===== src/rtl/mux2_pkg.sv =====
// Shared types for the 2:1 word selector.
// Latency: n/a (types only).
// Backpressure: n/a.
package mux2_pkg;

   localparam int DATA_W = 64;

   typedef logic [DATA_W-1:0] word_t;

endpackage : mux2_pkg


===== src/rtl/mux2_word.sv =====
// Combinational WIDTH-bit 2:1 selector, y = s ? w1 : w0.
// Latency: zero (purely combinational).
// Backpressure: none.
module mux2_word #(
   parameter int WIDTH = mux2_pkg::DATA_W
) (
   input  logic [WIDTH-1:0] w0,
   input  logic [WIDTH-1:0] w1,
   input  logic             s,
   output logic [WIDTH-1:0] y
);

   // Only a definite 1 steers w1; an X/Z select falls through to w0.
   always_comb begin
      if (s) begin
         y = w1;
      end else begin
         y = w0;
      end
   end

endmodule : mux2_word


===== src/rtl/mux2_64bit_sel.sv =====
// 2:1 word selector with combinational f and registered, valid-qualified f_q; MUX2_64BIT_SEL_PARITY_EN adds registered f_par.
// Latency: f zero cycles, f_q/out_valid one cycle.
// Backpressure: none; every in_valid beat is captured, f_q holds while in_valid is low.
module mux2_64bit_sel
   import mux2_pkg::*;
#(
   parameter int               WIDTH   = DATA_W,
   parameter logic [WIDTH-1:0] RST_VAL = '0
) (
   input  logic             clk,
   input  logic             rst_n,
   input  logic [WIDTH-1:0] w0,
   input  logic [WIDTH-1:0] w1,
   input  logic             s,
   input  logic             in_valid,
   output logic [WIDTH-1:0] f,
   output logic [WIDTH-1:0] f_q,
   output logic             out_valid
`ifdef MUX2_64BIT_SEL_PARITY_EN
   ,
   output logic             f_par
`endif
);

   logic [WIDTH-1:0] sel_dat;

   // One selector feeds both the same-cycle output and the register input.
   mux2_word #(
      .WIDTH (WIDTH)
   ) u_sel (
      .w0 (w0),
      .w1 (w1),
      .s  (s),
      .y  (sel_dat)
   );

   assign f = sel_dat;

   always_ff @(posedge clk or negedge rst_n) begin
      if (!rst_n) begin
         f_q       <= RST_VAL;
         out_valid <= 1'b0;
      end else begin
         out_valid <= in_valid;
         if (in_valid) begin
            f_q <= sel_dat;
         end
      end
   end

`ifdef MUX2_64BIT_SEL_PARITY_EN
   // Shares f_q's enable and reset so f_par always tracks ^f_q.
   always_ff @(posedge clk or negedge rst_n) begin
      if (!rst_n) begin
         f_par <= ^RST_VAL;
      end else if (in_valid) begin
         f_par <= ^sel_dat;
      end
   end
`endif

endmodule : mux2_64bit_sel


===== config.mk =====
export PLATFORM = asap7
export DESIGN_NAME = mux2_64bit_sel
export DESIGN_NICKNAME = d
export VERILOG_FILES = /design/src/rtl/mux2_pkg.sv /design/src/rtl/mux2_word.sv /design/src/rtl/mux2_64bit_sel.sv
export SDC_FILE = /design/constraint.sdc
export NUM_CORES = 1
export LEC_CHECK = 0
export ABC_AREA = 1
export BUFFER_PORTS_ARGS = -buffer_cell BUFx3_ASAP7_75t_R
export CELL_PAD_IN_SITES_DETAIL_PLACEMENT = 1
export CELL_PAD_IN_SITES_GLOBAL_PLACEMENT = 1
export CORE_ASPECT_RATIO = 0.75
export CORE_MARGIN = 1.2
export CORE_UTILIZATION = 35
export CORNER = BC
export CTS_CLUSTER_DIAMETER = 25
export DETAILED_ROUTE_END_ITERATION = 6
export GPL_TIMING_DRIVEN = 0
export PLACE_DENSITY_LB_ADDON = 0.1
export SETUP_SLACK_MARGIN = 15.0
export SYNTH_ARGS = -nofsm -noshare
export SYNTH_HDL_FRONTEND = slang
export SYNTH_SLANG_ARGS = --single-unit

===== constraint.sdc =====
# times in ps, capacitances in fF
create_clock -name clk -period 110 [get_ports clk]
set_input_delay 0 -clock clk [delete_from_list [all_inputs] [get_ports clk]]
set_output_delay 0 -clock clk [all_outputs]
set_load 1 [all_outputs]

==> impl_metrics.yaml, run 1 <==
status:
  outcome: "complete, but fails checks"
  violations: "negative setup slack"
synth:
  ys_types: 10
  synth_seq_cells: 65
  synthCells: 672
  synth.avg_cell_area_sq_um: 0.103
  yosysWarnings: 1
  synth_area_sq_um: 69.4
  yosysSeqAreaShare_pct: 35.5
global_route:
  grt_pass1_wl_um: 4360
  grt-ovfl-total: 0
  grt_pass1_vias: 8329
  grt_max_degree: 51
  grt_usage_pct: 12.8
timing:
  max-slew-margin-rel_pct: 43.4
  max_freq_ghz: 8.17
  min_period_ps: 122
  skew_ps: 0
  hold_viol_final: 0
  grt_setup_unrepaired: "true"
  fin_crit_sh_pct: 111
  fin_ws_ps: -12.4
  finalMaxSlewViolations: 0
  setup_viol: 73
  setup_tns_ps: -377
  worst_pin_slew_ps: 181
critical_path:
  required_ps: 110
  worst-path-max-fanout: 2
  startpoint_type: "flop"
  r2r_cells: 5
  endpoint_kind: "primary output"
  r2r_setup_slack_ps: -7
  critPathKind: "reg -> out"
  arrival_ps: 122
route:
  vias: 8578
  vias_per_cell: 5.78
  dr.first_iter.drc_count: 78
  dr_wl_m3_um: 1910
  m4_length_um: 421
  post_drt_wl_per_cell_um: 2.44
  wl_um: 3630
  drt-m2-wl_um: 1100
  dr.pass1.iters: 4
  post-route-drc-count: 0
  ant_nets: 0
cts:
  cts.sinks: 65
  tritoncts: "done"
  clk_pin_slew_ps: 17
  cts_buffers: 9
  clockRootBuffer: "BUFx4"
  htree_num_levels: 3
  clockBufferDepth: 2
  clk_latency_ps: 47
hold_path:
  whs_path_depth: 7
  hold_path.class: "in -> reg"
floorplan:
  initial_core_util_pct: 36.0
  coreArea_sq_um: 192
  row_count: 44
  die-width_um: 18.7
  dieArea_sq_um: 272
  die_h_um: 14.6
  pin_count: 261
power:
  ir_drop_mv: 8.80
  power_leakage_nw: 83.9
  power.density_mw_per_mm2: 24900
  power_mw: 3.41
cells_and_area:
  drive_gt1_share_pct: 54.7
  fin_util_pct: 71.1
  fin_nets: 1524
  num_antenna_cells: 0
  synthToLayoutAreaGrowth_pct: 97.2
place:
  place.port_buffers: 260
  hpwlAfterDp_um: 1610
  globalplace.congestion: 0.534
run:
  cap_violations: 0
## layer usage
layer  up-vias  global-route usage (%)  part of all wire, %
M1        3171                       -                    -
M2        4591                    24.5                   30
M3         644                    27.2                   53
M4         172                    6.06                   12
M5           0                    4.58                  5.4
M6           0                       0                    0
M7           -                       0                    0
## cells in the mapped netlist (all sizes together)
library cell	number	area (sq um)
INV	258	11.3
NAND2	192	16.8
DFFASRHQN	65	24.6
AOI21	64	7.46
NOR2	64	5.60
BUF	28	3.50
TIEHI	1	0.0437
## timing repair
item,4_1_cts,5_1_grt
endpoints found under the hold margin,130,28
gates cloned,4,0
setup endpoints to repair,125,155
setup buffers,77,40
gates resized for setup,63,72
hold buffers,237,30
pin swaps,52,35
## registers in the layout, indices dropped and copies added (netlist names)
signal and cells:
f_q 64, out_valid 1
## report_power, final
group	switching [mW]	internal [mW]	leakage, nW	total [mW]
Clock	0.343	0.396	1.47	0.739
Combinational	0.801	0.947	74.4	1.75
Sequential	0.0377	0.880	8.00	0.918
Total	1.18	2.22	83.9	3.41
## kinds of logic (layout without fill, tap and decap cells)
group / after synthesis / in the layout / synth area share, %
other: 1 / 65 / 0.0631
AOI/OAI and AO/OA: 64 / 64 / 10.8
DFF: 65 / 65 / 35.5
buffers and inverters: 286 / 947 / 21.4
and+or+nand+nor: 256 / 256 / 32.3
## stage by stage
stage	area, sq um	hold WS [ps]	std cells	setup WS, ps
2_1_floorplan	72.2	-16.9	736	26.0
3_3_place_gp	97.5	1.34	1084	5.85
3_5_place_dp	97.5	1.33	1084	5.10
4_1_cts	128	-26.1	1418	-6.87
5_1_grt	137	0.373	1485	-16.3
6_report	137	0.301	1485	-12.4
## cell type report
class | instances | area (sq um)
Tap cell | 88 | 2.57
Clock buffer | 15 | 1.78
Multi-Input combinational cell | 320 | 33.7
Inverter | 258 | 11.5
Buffer | 28 | 4.78
Tie cell | 65 | 2.84
Fill cell | 1785 | 55.7
Sequential cell | 65 | 24.6
Clock inverter | 1 | 0.0729
Timing Repair Buffer | 645 | 55.0
## cells in the final DEF (no fill, tap or decap), drive strengths merged
master     Yosys  layout
DFFASRHQN     65      65
INV          258     259
TIEHI          1      65
BUF           28     688
NAND2        192     192
AOI21         64      64
NOR2          64      64
## worst max-delay path: stages, from the launching register on
cell and delay, ps:
DFFASRHQNx1 45, INVx1 14, BUFx3 16
## path summary, 6_finish.rpt
kind / start / to
setup / recovery: f_q[60]$_DFFE_PN0P_ / f_q[60]
hold / removal: w1[42] / f_q[42]$_DFFE_PN0P_
setup reg to reg: f_q[60]$_DFFE_PN0P_ / f_q[60]$_DFFE_PN0P_
hold reg to reg: f_q[27]$_DFFE_PN0P_ / f_q[27]$_DFFE_PN0P_
max in group asynchronous: rst_n / f_q[19]$_DFFE_PN0P_
min in group asynchronous: rst_n / f_q[59]$_DFFE_PN0P_
Power figures use the tool's default switching activity.
==> inputs of run 2 (changes only) <==
--- a/config.mk
+++ b/config.mk
@@ -17,6 +17,7 @@
 export DETAILED_ROUTE_END_ITERATION = 6
 export GPL_TIMING_DRIVEN = 0
 export PLACE_DENSITY_LB_ADDON = 0.1
+export RECOVER_POWER = 25
 export SETUP_SLACK_MARGIN = 15.0
 export SYNTH_ARGS = -nofsm -noshare
 export SYNTH_HDL_FRONTEND = slang
==> run 2 against run 1 <==
Effect of this change: the flow still finishes with violations (negative setup slack); clock skew unchanged; critical endpoint unchanged; register-to-register slack about the same; sequential share of layout area about the same.
==> impl_metrics.yaml, run 2 (synthesized netlist as in run 1, its figures left out) <==
route:
  post_drt_wl_per_cell_um: 2.44
  ant_nets: 0
  dr.first_iter.drc_count: 78
  vias: 8579
  vias_per_cell: 5.78
  wl_um: 3630
  dr.pass1.iters: 4
  post-route-drc-count: 0
critical_path:
  worst-path-max-fanout: 2
  arrival_ps: 122
  endpoint_kind: "primary output"
  startpoint_type: "flop"
  required_ps: 110
  critPathKind: "reg -> out"
place:
  hpwlAfterDp_um: 1610
  globalplace.congestion: 0.534
  dp.cells: 1084
  place.port_buffers: 260
  dp_slack_ps: 5.10
floorplan:
  row_count: 44
  die-width_um: 18.7
  initial_core_util_pct: 36.0
  coreArea_sq_um: 192
  die_h_um: 14.6
  pin_count: 261
  dieArea_sq_um: 272
cts:
  cts.sinks: 65
  tritoncts: "done"
  clk_latency_ps: 47
  clockBufferDepth: 2
  clk_pin_slew_ps: 17
  clockRootBuffer: "BUFx4"
  htree_num_levels: 3
  cts_buffers: 9
timing:
  hold_ws_ps: 0.301
  fin_ws_ps: -12.4
  max-slew-margin-rel_pct: 43.4
  worst_pin_slew_ps: 181
  hold_viol_final: 0
  finalMaxSlewViolations: 0
  min_period_ps: 122
  grt_setup_unrepaired: "true"
  fin_crit_sh_pct: 111
  max_freq_ghz: 8.17
  setup_viol: 73
  skew_ps: 0
global_route:
  grt_max_degree: 51
  grt-ovfl-total: 0
  grt_pass1_vias: 8329
  grt_pass1_wl_um: 4360
  grt_usage_pct: 12.8
cells_and_area:
  final_cell_mix: "369 x BUFx3, 262 x BUFx2, 248 x INVx1"
  drive_gt1_share_pct: 54.7
  reg_top3: "f_q: 64 flops, out_valid: 1 flops"
  fin_nets: 1524
  regMostFlops: "f_q"
  final_common_cell: "BUFx3"
  num_antenna_cells: 0
  final_cells: 1485
  synthToLayoutAreaGrowth_pct: 97.2
  largest_reg_flops: 64
hold_path:
  hold_path.class: "in -> reg"
power:
  power_leakage_nw: 83.8
  power.density_mw_per_mm2: 24900
  ir_drop_mv: 8.80
run:
  cap_violations: 0
status:
  outcome: "complete, but fails checks"
  violations: "negative setup slack"
-- run 2: changes by cell type in the layout (fill, tap and decap cells not counted) --
cell   change
BUFx2      +2
BUFx3      -2
-- run 2: what timing repair did --
item / 4_1_cts / 5_1_grt
hold buffers: 237 / 30
setup buffers: 77 / 40
resized for setup: 63 / 72
pin swaps: 52 / 35
gates cloned: 4 / 0
hold endpoints to repair: 130 / 28
endpoints found under the setup margin: 125 / 155
-- run 2: path summary, 6_finish.rpt --
check	startpoint	endpoint	slack, ps	cells past startpoint
hold / removal	w1[42]	f_q[42]$_DFFE_PN0P_	0.3	7
hold reg to reg	f_q[27]$_DFFE_PN0P_	f_q[27]$_DFFE_PN0P_	49	3
max in group asynchronous	rst_n	f_q[19]$_DFFE_PN0P_	42	5
setup / recovery	f_q[60]$_DFFE_PN0P_	f_q[60]	-12	2
min in group asynchronous	rst_n	f_q[59]$_DFFE_PN0P_	6	5
setup reg to reg	f_q[60]$_DFFE_PN0P_	f_q[60]$_DFFE_PN0P_	-7	5
-- run 2: power by group --
group / leakage [nW] / internal, mW / switching (mW)
Clock: 1.47 / 0.396 / 0.343
Combinational: 74.4 / 0.947 / 0.801
Sequential: 8.00 / 0.880 / 0.0377
-- run 2: metal layers --
layer	GRT usage (%)	up-vias	wire (um)
M6	0	0	0
M7	0	-	0
M4	6.06	172	421
M2	24.5	4592	1100
M3	27.2	644	1910
M1	-	3171	-
M5	4.58	0	195
-- run 2: layout make-up --
| cell class | count | area (sq um) |
|---|---|---|
| Clock buffer | 15 | 1.78 |
| Multi-Input combinational cell | 320 | 33.7 |
| Tap cell | 88 | 2.57 |
| Buffer | 28 | 4.78 |
| Sequential cell | 65 | 24.6 |
| Timing Repair Buffer | 645 | 54.9 |
| Inverter | 258 | 11.5 |
| Tie cell | 65 | 2.84 |
| Fill cell | 1785 | 55.7 |
| Clock inverter | 1 | 0.0729 |
-- run 2: per-stage QoR --
step           TNS, ps  instance area, sq um  utilization (%)  power [mW]
5_1_grt           -695                   137             71.1        3.49
6_report          -377                   137             71.1        3.40
4_1_cts           -236                   128             66.4        3.12
3_5_place_dp         0                  97.5             50.6        1.98
2_1_floorplan        0                  72.2                -        1.49
3_3_place_gp         0                  97.5             50.6        1.97
-- run 2: critical path, cell delays in order (launching register included) --
cell,delay [ps]
DFFASRHQNx1,45
INVx1,14
BUFx3,16
==> inputs of run 3 (changes only) <==
--- a/config.mk
+++ b/config.mk
@@ -19,6 +19,7 @@
 export PLACE_DENSITY_LB_ADDON = 0.1
 export RECOVER_POWER = 25
 export SETUP_SLACK_MARGIN = 15.0
+export SKIP_LAST_GASP = 1
 export SYNTH_ARGS = -nofsm -noshare
 export SYNTH_HDL_FRONTEND = slang
 export SYNTH_SLANG_ARGS = --single-unit
==> run 3 against run 2 <==
Effect of this change: the flow still finishes with violations (negative setup slack); final area rose by 0.12%; power rose by 0.50%; maximum frequency about the same; non-clock buffer count rose by 10; sequential cell count is the same; highest routed layer unchanged.
==> impl_metrics.yaml, run 3 (synthesized netlist as in run 1, its figures left out) <==
critical_path:
  required_ps: 110
  startpoint_type: "flop"
  arrival_ps: 122
  critPathKind: "reg -> out"
  worst-path-max-fanout: 2
  critical_path.startpoint: "f_q[25]$_DFFE_PN0P_"
  r2r_start: "f_q[31]$_DFFE_PN0P_"
  endpoint_kind: "primary output"
cts:
  cts.sinks: 65
  htree_num_levels: 3
  tritoncts: "done"
  clk_latency_ps: 47
  clockRootBuffer: "BUFx4"
  cts_buffers: 9
  clk_pin_slew_ps: 18
  clockBufferDepth: 2
route:
  post-route-drc-count: 0
  post_drt_wl_per_cell_um: 2.42
  wl_um: 3620
  vias: 8714
  dr.first_iter.drc_count: 68
  dr.pass1.iters: 4
  dr_wl_m3_um: 1920
  m4_length_um: 400
  vias_per_cell: 5.83
  drt-m2-wl_um: 1140
  ant_nets: 0
place:
  place.port_buffers: 260
  dp_slack_ps: 5.10
  globalplace.congestion: 0.534
  hpwlAfterDp_um: 1610
  dp.cells: 1084
power:
  ir_drop_mv: 9.30
  power.density_mw_per_mm2: 25000
  power.internal_mw: 2.23
  combPwrFrac_pct: 51.4
  p_seq_share_pct: 26.9
  power_leakage_nw: 83.8
  power_mw: 3.42
  swShare_pct: 34.7
  p_switching_mw: 1.19
  p_clk_share_pct: 21.6
cells_and_area:
  fin_nets: 1534
  largest_reg_flops: 64
  fill_cells: 1822
  final_common_cell: "BUFx3"
  num_antenna_cells: 0
  final_cells: 1495
  final_cell_mix: "368 x BUFx3, 269 x BUFx2, 246 x INVx1"
  drive_gt1_share_pct: 54.8
  reg_top3: "f_q: 64 flops, out_valid: 1 flops"
  fin_util_pct: 71.1
  seqCellArea_sq_um: 24.6
  regMostFlops: "f_q"
  multi_input_area_sq_um: 33.4
  synthToLayoutAreaGrowth_pct: 97.4
global_route:
  grt-ovfl-total: 0
  grt_max_degree: 51
  grt_pass1_wl_um: 4320
  grt_usage_pct: 12.6
  grt_pass1_vias: 8174
timing:
  setup_viol: 78
  min_period_ps: 122
  fin_ws_ps: -12.4
  finalMaxSlewViolations: 0
  hold_viol_final: 0
  max-slew-margin-rel_pct: 39.2
  grt_setup_unrepaired: "true"
  setup_tns_ps: -416
  fin_crit_sh_pct: 111
  skew_ps: 0
  worst_pin_slew_ps: 195
  max_freq_ghz: 8.17
status:
  outcome: "complete, but fails checks"
  violations: "negative setup slack"
floorplan:
  die_h_um: 14.6
  dieArea_sq_um: 272
  die-width_um: 18.7
  initial_core_util_pct: 36.0
  row_count: 44
  pin_count: 261
  coreArea_sq_um: 192
hold_path:
  hold_path.class: "in -> reg"
  min_from: "w1[53]"
run:
  cap_violations: 0
## run 3: cell count changes in the layout (fill, tap and decap cells not counted), sizes merged
cell  delta
BUF     +10
## run 3: power by group through the flow
stage	registers [mW]	logic [mW]	clock network, mW
2_1_floorplan	0.924	0.570	0
3_3_place_gp	0.927	1.05	0
3_5_place_dp	0.928	1.05	0
4_1_cts	0.909	1.47	0.728
5_1_grt	0.923	1.82	0.766
6_report	0.921	1.76	0.741
## run 3: critical path: stages, from the launching register on
cell	delay, ps
DFFASRHQNx1	44
INVx1	14
BUFx3	15
## run 3: repair_timing
action,CTS,global route
hold endpoints to repair,130,27
setup buffers,77,49
cloned,4,0
hold buffers,237,29
resized for setup,47,77
setup endpoints to repair,125,151
pin swaps,28,54
## run 3: final timing paths
kind,cells past startpoint,endpoint,slack [ps]
worst max-delay path,2,f_q[25],-12
worst min-delay path,7,f_q[53]$_DFFE_PN0P_,2
worst max register to register,5,f_q[31]$_DFFE_PN0P_,-8
worst min register to register,3,f_q[37]$_DFFE_PN0P_,49
max in group asynchronous,5,f_q[16]$_DFFE_PN0P_,36
min in group asynchronous,5,f_q[59]$_DFFE_PN0P_,8
## run 3: through the flow
step | hold WS (ps) | area, sq um
final | 2.32 | 137
after global routing | 1.92 | 137
after CTS | -26.1 | 127
after detailed placement | 1.33 | 97.5
after global placement | 1.34 | 97.5
after floorplan | -16.9 | 72.2
## run 3: per-layer routing
| metal | up-vias | track usage (%) | part of all wire, % |
|---|---|---|---|
| M1 | 3191 | - | - |
| M6 | 0 | 0 | 0 |
| M7 | - | 0 | 0 |
| M5 | 0 | 4.03 | 4.5 |
| M3 | 644 | 26.4 | 53 |
| M2 | 4722 | 24.5 | 31 |
| M4 | 157 | 6.52 | 11 |
## run 3: cell type report
| type | instances | share of cell area, % |
|---|---|---|
| buffer | 28 | 3.07 |
| clock buffer | 15 | 1.30 |
| clock inverter | 1 | 0.0532 |
| inverter | 258 | 8.41 |
| multi-input combinational | 320 | 24.4 |
| sequential | 65 | 18.0 |
| tap | 88 | 1.87 |
| tie | 65 | 2.08 |
| timing repair buffer | 655 | 40.9 |
